==> config.mk <==
export PLATFORM = asap7
export DESIGN_NAME = boot_harness
export DESIGN_NICKNAME = d
export VERILOG_FILES = /design/src/rtl/harness_pkg.sv /design/src/rtl/boot_harness.sv
export SDC_FILE = /design/constraint.sdc
export NUM_CORES = 1
export LEC_CHECK = 0
export ABC_AREA = 1
export ABC_CLOCK_PERIOD_IN_PS = 253
export BUFFER_PORTS_ARGS = -buffer_cell BUFx2_ASAP7_75t_R
export CAP_MARGIN = 30
export CELL_PAD_IN_SITES_DETAIL_PLACEMENT = 2
export CELL_PAD_IN_SITES_GLOBAL_PLACEMENT = 2
export CORE_MARGIN = 1.2
export CORE_UTILIZATION = 35
export CORNER = BC
export CTS_CLUSTER_SIZE = 25
export DETAILED_ROUTE_END_ITERATION = 6
export GPL_TIMING_DRIVEN = 0
export PLACE_DENSITY = 0.9
export SYNTH_ARGS = -nofsm -noshare
export SYNTH_HDL_FRONTEND = slang
export SYNTH_SLANG_ARGS = --single-unit
==> constraint.sdc <==
# times in ps, capacitances in fF
create_clock -name clk -period 253 [get_ports clk]
set_clock_uncertainty 20 [all_clocks]
set_input_delay 12.65 -clock clk [delete_from_list [all_inputs] [get_ports clk]]
set_output_delay 12.65 -clock clk [all_outputs]
set_load 2 [all_outputs]
==> src/rtl/harness_pkg.sv <==
// Shared types and constants for the program-load / run / dump harness.
package harness_pkg;

  localparam int unsigned XLEN_DEF = 32;
  localparam int unsigned REG_AW   = 5;

  typedef enum logic [2:0] {
    HS_LOAD  = 3'd0,
    HS_ARMED = 3'd1,
    HS_RUN   = 3'd2,
    HS_DUMP  = 3'd3,
    HS_DONE  = 3'd4
  } hs_state_t;

endpackage

==> src/rtl/boot_harness.sv <==
// Program-load and run controller: streams a program into IMEM while the core
// is held in reset, runs the core for a fixed cycle count, then freezes it and
// dumps selected register-file entries as a result stream.
module boot_harness
  import harness_pkg::*;
#(
  parameter int unsigned XLEN       = XLEN_DEF,
  parameter int unsigned IMEM_DEPTH = 256,
  parameter int unsigned NUM_SNAP   = 4,
  parameter int unsigned CNT_W      = 32,
  localparam int unsigned IMEM_AW   = $clog2(IMEM_DEPTH),
  localparam int unsigned SIDX_W    = (NUM_SNAP > 1) ? $clog2(NUM_SNAP) : 1
) (
  input  logic                       clk,
  input  logic                       rst,
  input  logic                       clear,
  input  logic                       load_valid,
  output logic                       load_ready,
  input  logic [XLEN-1:0]            load_data,
  input  logic                       load_last,
  input  logic                       start,
  input  logic [CNT_W-1:0]           run_cycles,
  input  logic [NUM_SNAP*REG_AW-1:0] snap_addr,
  output logic                       imem_we,
  output logic [IMEM_AW-1:0]         imem_addr,
  output logic [XLEN-1:0]            imem_wdata,
  output logic                       cpu_rst,
  output logic                       cpu_en,
  output logic [REG_AW-1:0]          rf_raddr,
  input  logic [XLEN-1:0]            rf_rdata,
  output logic                       snap_valid,
  output logic [SIDX_W-1:0]          snap_idx,
  output logic [XLEN-1:0]            snap_data,
  output logic [CNT_W-1:0]           cycle_count,
  output logic                       done,
  output logic                       err_trunc
);

  hs_state_t          r_state;
  hs_state_t          w_next;
  logic [IMEM_AW-1:0] r_wr_ptr;
  logic [CNT_W-1:0]   r_run_cnt;
  logic [CNT_W-1:0]   r_cycle_count;
  logic [SIDX_W-1:0]  r_dump_idx;
  logic               r_load_ready;
  logic               r_cpu_rst;
  logic               r_cpu_en;
  logic               r_done;
  logic               r_err_trunc;
  logic               r_imem_we;
  logic [IMEM_AW-1:0] r_imem_addr;
  logic [XLEN-1:0]    r_imem_wdata;
  logic               r_snap_valid;
  logic [SIDX_W-1:0]  r_snap_idx;
  logic [XLEN-1:0]    r_snap_data;
  logic [REG_AW-1:0]  w_rf_raddr;
  logic               w_hs;
  logic               w_ptr_end;
  logic               w_dump_act;
  logic               w_dump_last;

  // load_ready is registered from the next state, so it is high exactly in LOAD
  assign w_hs        = load_valid & r_load_ready & ~clear;
  assign w_ptr_end   = (r_wr_ptr == IMEM_AW'(IMEM_DEPTH - 1));
  assign w_dump_act  = (r_state == HS_DUMP) & ~clear;
  assign w_dump_last = (r_dump_idx == SIDX_W'(NUM_SNAP - 1));

  // Next-state decode; clear overrides every transition
  always_comb begin
    w_next = r_state;
    case (r_state)
      HS_LOAD:  if (w_hs && (load_last || w_ptr_end)) w_next = HS_ARMED;
      HS_ARMED: if (start) w_next = (run_cycles == '0) ? HS_DUMP : HS_RUN;
      HS_RUN:   if (r_run_cnt == CNT_W'(1)) w_next = HS_DUMP;
      HS_DUMP:  if (w_dump_last) w_next = HS_DONE;
      HS_DONE:  if (start) w_next = HS_ARMED;
      default:  w_next = HS_LOAD;
    endcase
    if (clear) w_next = HS_LOAD;
  end

  // Debug read address selects the snap entry for the current dump index
  always_comb begin
    w_rf_raddr = '0;
    if (r_state == HS_DUMP) begin
      for (int unsigned i = 0; i < NUM_SNAP; i++) begin
        if (r_dump_idx == SIDX_W'(i)) w_rf_raddr = snap_addr[REG_AW*i +: REG_AW];
      end
    end
  end

  // FSM state and state-derived control outputs (registered from next state)
  always_ff @(posedge clk or negedge rst) begin
    if (!rst) begin
      r_state      <= HS_LOAD;
      r_load_ready <= 1'b1;
      r_cpu_rst    <= 1'b1;
      r_cpu_en     <= 1'b0;
      r_done       <= 1'b0;
    end else begin
      r_state      <= w_next;
      r_load_ready <= (w_next == HS_LOAD);
      r_cpu_rst    <= (w_next == HS_LOAD) || (w_next == HS_ARMED);
      r_cpu_en     <= (w_next == HS_RUN);
      r_done       <= (w_next == HS_DONE);
    end
  end

  // Program load: write pointer, IMEM write port and truncation flag
  always_ff @(posedge clk or negedge rst) begin
    if (!rst) begin
      r_wr_ptr     <= '0;
      r_err_trunc  <= 1'b0;
      r_imem_we    <= 1'b0;
      r_imem_addr  <= '0;
      r_imem_wdata <= '0;
    end else begin
      r_imem_we <= w_hs;
      if (w_hs) begin
        r_imem_addr  <= r_wr_ptr;
        r_imem_wdata <= load_data;
      end
      if (clear) begin
        r_wr_ptr    <= '0;
        r_err_trunc <= 1'b0;
      end else if (w_hs) begin
        r_wr_ptr <= r_wr_ptr + 1'b1;
        if (w_ptr_end && !load_last) r_err_trunc <= 1'b1;
      end
    end
  end

  // Run-length down-counter and run-cycle up-counter; cycle_count survives clear
  always_ff @(posedge clk or negedge rst) begin
    if (!rst) begin
      r_run_cnt     <= '0;
      r_cycle_count <= '0;
    end else if (!clear) begin
      if (r_state == HS_ARMED && start) begin
        r_run_cnt     <= run_cycles;
        r_cycle_count <= '0;
      end else if (r_state == HS_RUN) begin
        r_run_cnt     <= r_run_cnt - 1'b1;
        r_cycle_count <= r_cycle_count + 1'b1;
      end
    end
  end

  // Dump sequencing: one register-file entry captured per DUMP cycle
  always_ff @(posedge clk or negedge rst) begin
    if (!rst) begin
      r_dump_idx   <= '0;
      r_snap_valid <= 1'b0;
      r_snap_idx   <= '0;
      r_snap_data  <= '0;
    end else begin
      r_dump_idx   <= (w_dump_act && !w_dump_last) ? r_dump_idx + 1'b1 : '0;
      r_snap_valid <= w_dump_act;
      if (w_dump_act) begin
        r_snap_idx  <= r_dump_idx;
        r_snap_data <= rf_rdata;
      end
    end
  end

  assign load_ready  = r_load_ready;
  assign imem_we     = r_imem_we;
  assign imem_addr   = r_imem_addr;
  assign imem_wdata  = r_imem_wdata;
  assign cpu_rst     = r_cpu_rst;
  assign cpu_en      = r_cpu_en;
  assign rf_raddr    = w_rf_raddr;
  assign snap_valid  = r_snap_valid;
  assign snap_idx    = r_snap_idx;
  assign snap_data   = r_snap_data;
  assign cycle_count = r_cycle_count;
  assign done        = r_done;
  assign err_trunc   = r_err_trunc;

endmodule

**Yosys cells after proc, flatten, opt, wreduce, memory -nomap -nowiden**

Cells that the tools add are included.

- Add/sub/neg operators: 4
- Eq/ne operators: 12
- Multiplexer cells: 23
- Bitwise operators: 4
- Reduce and logical (&&, ||, !) cells: 17

Operator list:

| kind | count |
|---|---|
| 32-bit 2-to-1 mux | 4 |
| 32-bit by 1-bit adder with 32-bit output, second input constant | 1 |
| 32-bit by 1-bit == test with 1-bit output, second input constant | 1 |
| 32-bit logical NOT | 1 |
| 32-bit by 1-bit subtractor with 32-bit output, second input constant | 1 |
| 5-bit 2-to-1 mux | 5 |
| 3-bit 2-to-1 mux | 6 |
| 8-bit 2-to-1 mux | 2 |
| 3-bit case mux with 5 select lines | 1 |
| 3-bit by 2-bit == test with 1-bit output, second input constant | 3 |
| 8-bit by 1-bit adder with 8-bit output, second input constant | 1 |
| 8-bit == test, second input constant | 1 |
| 3-bit by 1-bit == test with 1-bit output, second input constant | 2 |
| 3-bit == test, second input constant | 2 |
| 3-bit logical NOT | 2 |
| 2-bit nonzero test | 3 |
| 2-bit == test, second input constant | 2 |
| 1-bit logical AND | 4 |
| 1-bit 2-to-1 mux | 4 |
| 2-bit AND reduction | 2 |
| 1-bit bitwise AND | 3 |
| 2-bit by 1-bit adder with 2-bit output, second input constant | 1 |
| 2-bit by 1-bit == test with 1-bit output, second input constant | 1 |
| 1-bit logical NOT | 2 |
| other kinds (4) | 5 |

- Bits in registers: 158
- Input port bits: 122
- Logic and storage cells: 76

**Depth between registers and ports, before layout**

Gate-level depths: netlist (run 1).

- Depth in word-level cells: 8
- Depth in mapped cells: 10

**Worst setup path before layout (run 1)**

OpenSTA, ideal clock, no wires.

- Path type: reg-to-reg
- Start: reg, netlist name done
- End: reg r_cycle_count[19], in the netlist cycle_count[19]
- Setup time: 15.4 ps
- Arrival time: 202.9 ps
- Data required time: 217.6 ps
- Path slack: 14.7 ps
- Cell stages (with the launch flop): 10
- Path buffers: 1
- Period minus slack after synthesis: 238.3 ps
- Cells stage by stage: DFFASRHQNx1 -> AND3x4 -> NAND2x2 -> NAND2x2 -> NAND2x2 -> BUFx6f -> NOR2x2 -> NAND2x1 -> OAI21x1 -> AOI22x1

RTL lines:

| element | RTL line | text |
|---|---|---|
| end signal: assignment | boot_harness.sv:144 | `r_cycle_count <= r_cycle_count + 1'b1;` |
| end: declaration | boot_harness.sv:43 | `logic [CNT_W-1:0] r_cycle_count;` |

**Worst setup path in the final report (run 1)**

- Start: reg r_dump_idx[1]
- End: out rf_raddr[4]

- Longest elaborated chain between the ends: 6
- Elaborated cells between the ends (all ways): 9
- Classes of those cells: 3 x eq/ne; 5 x mux; 1 x reduce/logical

Ends and longest elaborated chain:

| element | RTL line | text |
|---|---|---|
| start: declaration | boot_harness.sv:44 | `logic [SIDX_W-1:0] r_dump_idx;` |
| start signal: assignment | boot_harness.sv:157 | `r_dump_idx <= (w_dump_act && !w_dump_last) ? r_dump_idx + 1'b1 : '0;` |
| 2-bit logical NOT | boot_harness.sv:87 | `if (r_dump_idx == SIDX_W'(i)) w_rf_raddr = snap_addr[REG_AW*i +: REG_AW];` |
| 5-bit 2-to-1 mux (3 in series) | boot_harness.sv:87 |  |
| 5-bit 2-to-1 mux * | boot_harness.sv:87 |  |
| 5-bit 2-to-1 mux * | boot_harness.sv:85 | `if (r_state == HS_DUMP) begin` |
| end: declaration | boot_harness.sv:29 | `output logic [REG_AW-1:0] rf_raddr,` |

Every way passes the cells marked *; elsewhere a longest branch is shown, timed or not.

==> results of run 1 <==
worst paths after layout:
path / to / startpoint / cells past startpoint
min in group asynchronous: snap_data[16] / rst / 6
worst min register to register: cycle_count[13] / cycle_count[13] / 1
max in group asynchronous: r_run_cnt[29] / rst / 7
worst min-delay path: r_run_cnt[2] / run_cycles[2] / 7
worst max register to register: cycle_count[30] / r_state[0] / 11
worst max-delay path: rf_raddr[4] / r_dump_idx[1] / 5
repair_timing:
| item | 4_1_cts | 5_1_grt |
|---|---|---|
| hold buffers | 318 | 191 |
| setup endpoints to repair | 56 | 37 |
| setup buffers | 8 | 21 |
| resized for setup | 9 | 15 |
| hold endpoints to repair | 281 | 109 |
| pin swaps | 2 | 7 |
| cloned | 0 | 1 |
area by class of cell:
class	count	area, sq um	share of cell area (%)
clock inverter	14	3.34	1.60
sequential	157	59.5	28.5
tap	142	4.14	1.98
multi-input combinational	599	61.8	29.6
clock buffer	18	3.54	1.70
tie	157	6.87	3.29
buffer	35	2.97	1.43
timing repair buffer	780	58.1	27.8
inverter	191	8.41	4.03
power breakdown:
part           internal, W  switching (W)
Sequential        0.000924       0.000227
Combinational     0.000636       0.000649
Clock             0.000446       0.000499
layer usage:
layer / vias up / wire length, um / share of wire (%)
M6: 0 / 0 / 0
M1: 4901 / - / -
M4: 231 / 880 / 11
M5: 6 / 437 / 5.5
M2: 8684 / 2360 / 29
M3: 1424 / 4340 / 54
M7: - / 0 / 0
critical path, stage by stage, from the launching register on:
cell and delay (ps):
DFFASRHQNx1 50, BUFx3 21, NOR2x1 27, AO21x1 23
OA21x2 18, BUFx2 16
registers in the layout, indices dropped and copies added, names as in the netlist, 2 cells and up:
name and flops:
cycle_count 32, imem_addr 8, imem_wdata 32, r_dump_idx 2, r_run_cnt 32, r_state 2, r_wr_ptr 8, snap_data 32
snap_idx 2
layout by cell type (no fill, tap or decap), types with 18 or more instances in the layout:
cell	count
AO21x1	109
BUFx3	30
OA21x2	18
NAND2x1	68
DFFASRHQNx1	157
AND3x1	56
AOI21x1	21
OAI21x1	54
TIEHIx1	157
BUFx2	773
NOR2x1	112
AND2x2	35
XOR2x2	18
INVx1	187
cells by family after synthesis:
kind of cell	count (synthesis)	synth area share [%]
compound gates	239	19.1
flops	157	45.1
xor+xnor	22	2.67
other cells	1	0.0331
buf+inv	229	8.58
simple gates	338	24.5
per-stage QoR:
stage	instance area (sq um)	instances	setup TNS [ps]
final	209	2093	-34.8
after global routing	209	2093	-116
after CTS	192	1882	0
after detailed placement	161	1525	-291
after global placement	160	1523	-287
after floorplan	139	1142	0
==> impl_results.md, run 1 <==
- Commonest cells post-synth: INVx1, DFFASRHQNx1, NOR2x1, AO21x1, NAND2x1
- Area grow syn2layout: 58.0%
- Largest net degree at the start of global routing: 69
- Worst relative slew slack: 46.1%
- Row count: 71
- PnR Total Power: 0.00338 W
- FMAX: 3850 MHz
- GRT M2 Usage: 28.4%
- Core Area: 371 sq um
- Max clock buf depth: 2
- P_leak: 112 nW
- N_diodes: 0
- Final worst slack: -6.71 ps
- Tightest Pin Transition: 173 ps
- Die Span X: 21.8 um
- Post-Place Setup Slack: -14.6 ps
- Vias in the first global route: 12711
- # DRC: 0
- Worst skew pair latency: 68 ps
- Crit. End Element: primary output
- Clk sinks: 157
- GR peak layer: M3
- CTS tree: done
- Final design utilization: 56.3%
- Number of buffers created by CTS: 17
- Reg-to-reg slack, setup: -2 ps
- Initial DRC Count: 339
- Yosys top cell area share: 45.1%
- Die area: 476 sq um
- Vias: 15246
- Distinct cells, synth: 35
- First-pass detailed-route iteration total: 6
- Max VDD drop: 0.00662 V
- Cell with the most instances after synthesis: INVx1
- Final Cycle Share: 103%
- # nets final: 2060
- Final Hold Slack: 1.83 ps
- Port-buffer cells: 239
- Worst Path Arrival: 227 ps
- IO Count: 240
- Req. time, crit path: 220 ps
- Minimum clock period: 260 ps
- H-tree Lvls: 4
- Synth area leaders: DFFASRHQNx1, NOR2x1, AO21x1, INVx1, NAND2x1
- Root buf cell: BUFx4
- Avg Inst Size Synth: 0.134 sq um
- DR WL/cell: 3.83 um
- Result of the run: complete, but fails checks
- Synthesized area: 132 sq um
- Cell count after synthesis: 986
- Filler Cells Inserted: 2792
- Final Hold Viols: 0
- Failing checks: negative setup slack
- HP Class: in2reg
- Register bit total from synthesis: 157
- Via/cell ratio: 7.28
- Setup CP Type: reg2out
- Sequential area share after synthesis: 45.1%
- Ys async rst share: 100%
- Final setup fails: 14
- Most used DFF post-synth: DFFASRHQNx1
- GPL Wtd Cong: 0.563
- Initial Util: 35.6%
- Clk pin slew, worst setup/hold paths: 19 ps
- Count of antenna-violating nets left after detailed routing: 0
- Post-synth top area cell: DFFASRHQNx1
- Routed WL: 8020 um
- M4 global-route usage: 5.50%
- Max Cap Viol: 0
- Die height: 21.8 um
- Post-DP HPWL: 3020 um
- Max FO, Critical Path: 7
- Critical path launch point type: flip-flop
- Slew Viols, Final: 0
- Total gr overflow: 0
- PwrDens: 16200 nW/um^2
- RSZ-0062 raised after global routing: true
- Share of post-route cells with drive strength above 1: 48.5%
- Gr usage total: 15.2%
- Yosys Warn Count: 1
- Global-route wire length before repair: 8690 um
- GR Util M3: 35.7%
(Power assumes the default switching activity.)
==> run 2: changes to the inputs <==
--- a/config.mk
+++ b/config.mk
@@ -6,7 +6,7 @@
 export NUM_CORES = 1
 export LEC_CHECK = 0
 export ABC_AREA = 1
-export ABC_CLOCK_PERIOD_IN_PS = 253
+export ABC_CLOCK_PERIOD_IN_PS = 240
 export BUFFER_PORTS_ARGS = -buffer_cell BUFx2_ASAP7_75t_R
 export CAP_MARGIN = 30
 export CELL_PAD_IN_SITES_DETAIL_PLACEMENT = 2
==> constraint.sdc (replaced) <==
# times in ps, capacitances in fF
create_clock -name clk -period 240 [get_ports clk]
set_clock_uncertainty 20 [all_clocks]
set_input_delay 12 -clock clk [delete_from_list [all_inputs] [get_ports clk]]
set_output_delay 12 -clock clk [all_outputs]
set_load 2 [all_outputs]
==> run 2 against run 1 <==
Register-to-register slack worse by 13 ps. Non-clock buffer count is 25 higher. Total power is 9.5% higher. Sequential cell count stayed put. Via count is 3.0% higher. Clock power is 7% higher. Global-route usage is 0.55 points higher. Critical path depth is 6 higher. Wire length is 4.6% higher. First-iteration DRC count is 23% higher. The run still ends with negative setup slack unresolved. Die area stayed put.
==> impl_results.md, run 2 (synthesis results as in run 1) <==
- Result of the run: complete, but fails checks
- Failing checks: negative setup slack
- Worst relative slew slack: 40.7% (-5.4 points)
- Placed Cells: 1525 (unchanged)
- Count of antenna-violating nets left after detailed routing: 0 (unchanged)
- HP Class: in2async
- Post-DP HPWL: 3020 um (unchanged)
- Core Area: 371 sq um (unchanged)
- # DRC: 0 (unchanged)
- FMAX: 3920 MHz
- Fin cells: 2118 (+1.2%)
- Initial Util: 35.6% (unchanged)
- Clk sinks: 157 (unchanged)
- Max VDD drop: 0.00643 V (-2.8%)
- Tightest Pin Transition: 190 ps (+17.2 ps)
- Gr usage total: 15.7% (+0.55 points)
- Root buf cell: BUFx4
- # nets final: 2085 (+1.2%)
- Max FO, Critical Path: 6 (-1)
- Global-route wire length before repair: 8890 um (+2.4%)
- Final setup fails: 73 (+59)
- Die height: 21.8 um (unchanged)
- Share of post-route cells with drive strength above 1: 50.7% (+2.2 points)
- Multi-input logic area: 63.2 sq um (+2.3%)
- Final Hold Viols: 0 (unchanged)
- PwrDens: 17200 nW/um^2 (+6.1%)
- Max clock buf depth: 2 (unchanged)
- Final design utilization: 58.1% (+1.8 points)
- Initial DRC Count: 418 (+23%)
- First-pass detailed-route iteration total: 4 (-2)
- Slew Viols, Final: 0 (unchanged)
- Row count: 71 (unchanged)
- Routed wl M3: 4680 um (+8.0%)
- Commonest non-fill, non-tap cell in the layout: BUFx2
- IO Count: 240 (unchanged)
- Routed WL: 8380 um (+4.6%)
- Reg-to-reg slack, setup: -15 ps (-13 ps)
- Filler Cells Inserted: 2813 (+0.75%)
- Vias in the first global route: 12814 (+0.81%)
- Die area: 476 sq um (unchanged)
- Clk pin slew, worst setup/hold paths: 16 ps (-3 ps)
- H-tree Lvls: 4 (unchanged)
- Via/cell ratio: 7.41 (+1.8%)
- Area grow syn2layout: 63.1%
- Final worst slack: -15.3 ps (-8.59 ps)
- Die Span X: 21.8 um (unchanged)
- Register area: 59.5 sq um (unchanged)
- P_leak: 124 nW (+10%)
- Worst skew pair latency: 68 ps (about the same)
- Critical path launch point type: flip-flop
- Max Cap Viol: 0 (unchanged)
- Leading cell types in the layout, fill and taps excluded: BUFx2, INVx1, DFFASRHQNx1, TIEHIx1, AO21x1
- Top layer in use: M6
- WL M4: 865 um (-1.7%)
- GPL Wtd Cong: 0.563 (unchanged)
- Number of buffers created by CTS: 17 (unchanged)
- Total gr overflow: 0 (unchanged)
- Setup CP Type: reg2reg
- Largest net degree at the start of global routing: 69 (unchanged)
- Minimum clock period: 255 ps
- Crit. End Element: flip-flop
- Worst Path Arrival: 295 ps (+68 ps)
- CTS tree: done
- Final Hold Slack: 2.44 ps (+0.614 ps)
- Final Cycle Share: 106%
- Vias: 15704 (+3.0%)
- N_diodes: 0 (unchanged)
- Req. time, crit path: 280 ps (+60 ps)
- Port-buffer cells: 239 (unchanged)
- DR WL/cell: 3.96 um (+3.3%)
- DRT M2 WL: 2380 um (+0.59%)
- RSZ-0062 raised after global routing: true
-- run 2: cell types whose count changed in the layout (fill, tap and decap cells not counted), sizes merged --
cell  before  now
BUF      833  858
-- run 2: worst max-delay path: stages (launching register included) --
cell         delay (ps)
DFFASRHQNx1          50
BUFx6f               18
INVx4                 5
OR3x2                28
NAND2x2              14
NAND2x2              15
BUFx3                20
BUFx6f               16
BUFx6f               15
BUFx12f              14
AOI22x1              16
OAI21x1              11
-- run 2: layout make-up --
cell class	count	area share, %
multi-input combinational	599	29.3
timing repair buffer	804	28.8
sequential	157	27.6
inverter	191	3.93
tie	157	3.19
buffer	36	1.97
tap	142	1.92
clock buffer	18	1.65
clock inverter	14	1.55
-- run 2: layer usage --
metal	GRT usage, %	vias to the layer above
M7	0	-
M6	0	0
M5	4.89	2
M4	4.68	292
M3	37.4	1501
M2	28.7	8959
M1	-	4950
-- run 2: per-stage QoR --
| stage | setup TNS [ps] | power, W | setup slack (ps) | instance area, sq um |
|---|---|---|---|---|
| 3_3_place_gp | -1304 | 0.00215 | -74.2 | 160 |
| 4_1_cts | 0 | 0.00329 | 0.162 | 194 |
| 2_1_floorplan | 0 | 0.00191 | 1.75 | 139 |
| 3_5_place_dp | -1038 | 0.00217 | -27.6 | 161 |
| 5_1_grt | -753 | 0.00376 | -20.0 | 215 |
| 6_report | -554 | 0.00370 | -15.3 | 215 |
-- run 2: timing repair --
action                                  CTS  global route
setup buffers                            20            43
hold endpoints to repair                282            80
cloned                                    1             7
endpoints found under the setup margin   70            95
pin swaps                                 7            38
hold buffers                            319           174
resized for setup                        19           109
-- run 2: worst paths after layout --
check,startpoint,end,cells past startpoint
worst min register to register,cycle_count[13],cycle_count[13],1
worst max-delay path,done,r_run_cnt[13],11
worst max register to register,done,r_run_cnt[13],11
max in group asynchronous,rst,r_run_cnt[17],7
min in group clk,load_data[6],imem_wdata[6],7
worst min-delay path,rst,snap_data[26],6
-- run 2: report_power, final --
part	internal, W	switching (W)	leakage (nW)
sequential	0.000973	0.000227	17.1
combinational	0.000743	0.000753	102
clock	0.000470	0.000536	4.76
total	0.00219	0.00152	124
==> run 3: changes to the inputs <==
--- a/config.mk
+++ b/config.mk
@@ -18,6 +18,7 @@
 export DETAILED_ROUTE_END_ITERATION = 6
 export GPL_TIMING_DRIVEN = 0
 export PLACE_DENSITY = 0.9
+export SKIP_LAST_GASP = 1
 export SYNTH_ARGS = -nofsm -noshare
 export SYNTH_HDL_FRONTEND = slang
 export SYNTH_SLANG_ARGS = --single-unit
==> run 3 against run 2 <==
The flow still finishes with violations (negative setup slack). Combinational power about the same. Wire length down 0.37%. Final area down 0.10%. Fmax down 3.4%. Via count down 1.2%. First-iteration DRC count down 37%. Sequential share of layout area about the same. Hold slack worse by 2.3 ps.
==> impl_results.md, run 3 (synthesis results as in run 1) <==
- WL M4: 878 um (+1.5%)
- Slew Viols, Final: 0 (unchanged)
- Die area: 476 sq um (unchanged)
- FMAX: 3790 MHz (-3.4%)
- Max clock buf depth: 2 (unchanged)
- Root buf cell: BUFx4
- Vias: 15513 (-1.2%)
- PwrDens: 17200 nW/um^2 (about the same)
- Commonest non-fill, non-tap cell in the layout: BUFx2
- Number of buffers created by CTS: 17 (unchanged)
- Worst skew pair latency: 69 ps (about the same)
- Max FO, Critical Path: 7 (+1)
- Total gr overflow: 0 (unchanged)
- Global-route wire length before repair: 8890 um (unchanged)
- # nets final: 2085 (unchanged)
- Final Cycle Share: 110% (+3.7 points)
- N_diodes: 0 (unchanged)
- Critical path launch point type: flip-flop
- Dpl cell area: 161 sq um (unchanged)
- Row count: 71 (unchanged)
- Port-buffer cells: 239 (unchanged)
- RSZ-0062 raised after global routing: true
- Post-DP HPWL: 3020 um (unchanged)
- Max VDD drop: 0.00613 V (-4.7%)
- Result of the run: complete, but fails checks
- Final Hold Viols: 0 (unchanged)
- Req. time, crit path: 273 ps (-8 ps)
- PnR Total Power: 0.00370 W (-0.17%)
- Initial DRC Count: 262 (-37%)
- Setup CP Type: reg2reg
- Worst relative slew slack: 51.3% (+11 points)
- Leading cell types in the layout, fill and taps excluded: BUFx2, INVx1, DFFASRHQNx1, TIEHIx1, AO21x1
- IO Count: 240 (unchanged)
- Fin Setup TNS: -797 ps (-243 ps)
- Worst Path Arrival: 297 ps (about the same)
- Routed wl M3: 4680 um (unchanged)
- Minimum clock period: 264 ps (+8.89 ps)
- Final instance area: 215 sq um (-0.10%)
- Clk sinks: 157 (unchanged)
- # DRC: 0 (unchanged)
- Largest net degree at the start of global routing: 69 (unchanged)
- Final design utilization: 58.0% (-0.059 points)
- Core Area: 371 sq um (unchanged)
- Routed WL: 8350 um (-0.37%)
- Clk pin slew, worst setup/hold paths: 16 ps (about the same)
- Gr usage total: 15.7% (unchanged)
- Final worst slack: -24.2 ps (-8.89 ps)
- Vias in the first global route: 12814 (unchanged)
- Max Cap Viol: 0 (unchanged)
- GPL Wtd Cong: 0.563 (unchanged)
- H-tree Lvls: 4 (unchanged)
- First-pass detailed-route iteration total: 4 (unchanged)
- DRT M2 WL: 2340 um (-1.4%)
- Tightest Pin Transition: 156 ps (-33.9 ps)
- Count of antenna-violating nets left after detailed routing: 0 (unchanged)
- Final Hold Slack: 0.106 ps (-2.34 ps)
- Initial Util: 35.6% (unchanged)
- HP Class: in2async
- P_leak: 124 nW (-0.32%)
- Die height: 21.8 um (unchanged)
- Via/cell ratio: 7.32 (-1.2%)
- Final setup fails: 79 (+8.2%)
- Area grow syn2layout: 62.9%
- Crit. End Element: flip-flop
- Die Span X: 21.8 um (unchanged)
- Share of post-route cells with drive strength above 1: 50.7% (about the same)
- CTS tree: done
- DR WL/cell: 3.94 um (-0.37%)
- Failing checks: negative setup slack
[run 3: worst paths after layout]
check / from / end / slack, ps / cells after the start
max: r_state[0] / cycle_count[19] / -24 / 10
min: rst / snap_data[26] / 0.1 / 6
max reg2reg: r_state[0] / cycle_count[19] / -24 / 10
min reg2reg: cycle_count[13] / cycle_count[13] / 22 / 1
max in group asynchronous: rst / r_run_cnt[29] / 96 / 7
min in group clk: run_cycles[14] / r_run_cnt[14] / 1 / 8
[run 3: through the flow]
stage | std cells | setup slack (ps)
CTS | 1895 | 0.162
detailed placement | 1525 | -27.6
global placement | 1523 | -74.2
finish | 2118 | -24.2
global route | 2118 | -26.2
floorplan | 1142 | 1.75
[run 3: critical path: stages, from the launching register on]
cell and delay (ps):
DFFASRHQNx1 51, INVx2 15, AND3x4 25, NAND2x2 14, NAND2x2 12, NAND2x2 18
BUFx6f 25, NOR2x2 20, NAND2x2 13, OAI21x1 13, AOI22x1 14
[run 3: area by class of cell]
class / instances / area (sq um)
multi-input combinational: 599 / 63.1
clock buffer: 18 / 3.54
buffer: 36 / 4.24
clock inverter: 14 / 3.34
tap: 142 / 4.14
timing repair buffer: 804 / 61.9
sequential: 157 / 59.5
inverter: 191 / 8.47
fill: 2774 / 155
tie: 157 / 6.87
[run 3: layer usage]
layer  vias up  part of all wire, %  GRT usage, %
M1        4950                    -             -
M2        8732                   28          28.7
M3        1537                   56          37.4
M4         284                   11          4.68
M5           6                  5.1          4.89
M6           4                0.072             0
M7           -                 0.16             0
[run 3: where the power goes]
group | switching, W | leakage (nW) | internal [W]
logic | 0.000745 | 102 | 0.000742
registers | 0.000224 | 17.1 | 0.000973
clock network | 0.000540 | 4.76 | 0.000471
total | 0.00151 | 124 | 0.00219
[run 3: repair_timing]
action	4_1_cts	5_1_grt
hold buffers	319	174
gates cloned	1	7
setup buffers	20	43
pin swaps	7	35
endpoints found under the hold margin	282	80
resized for setup	19	103
endpoints found under the setup margin	70	95
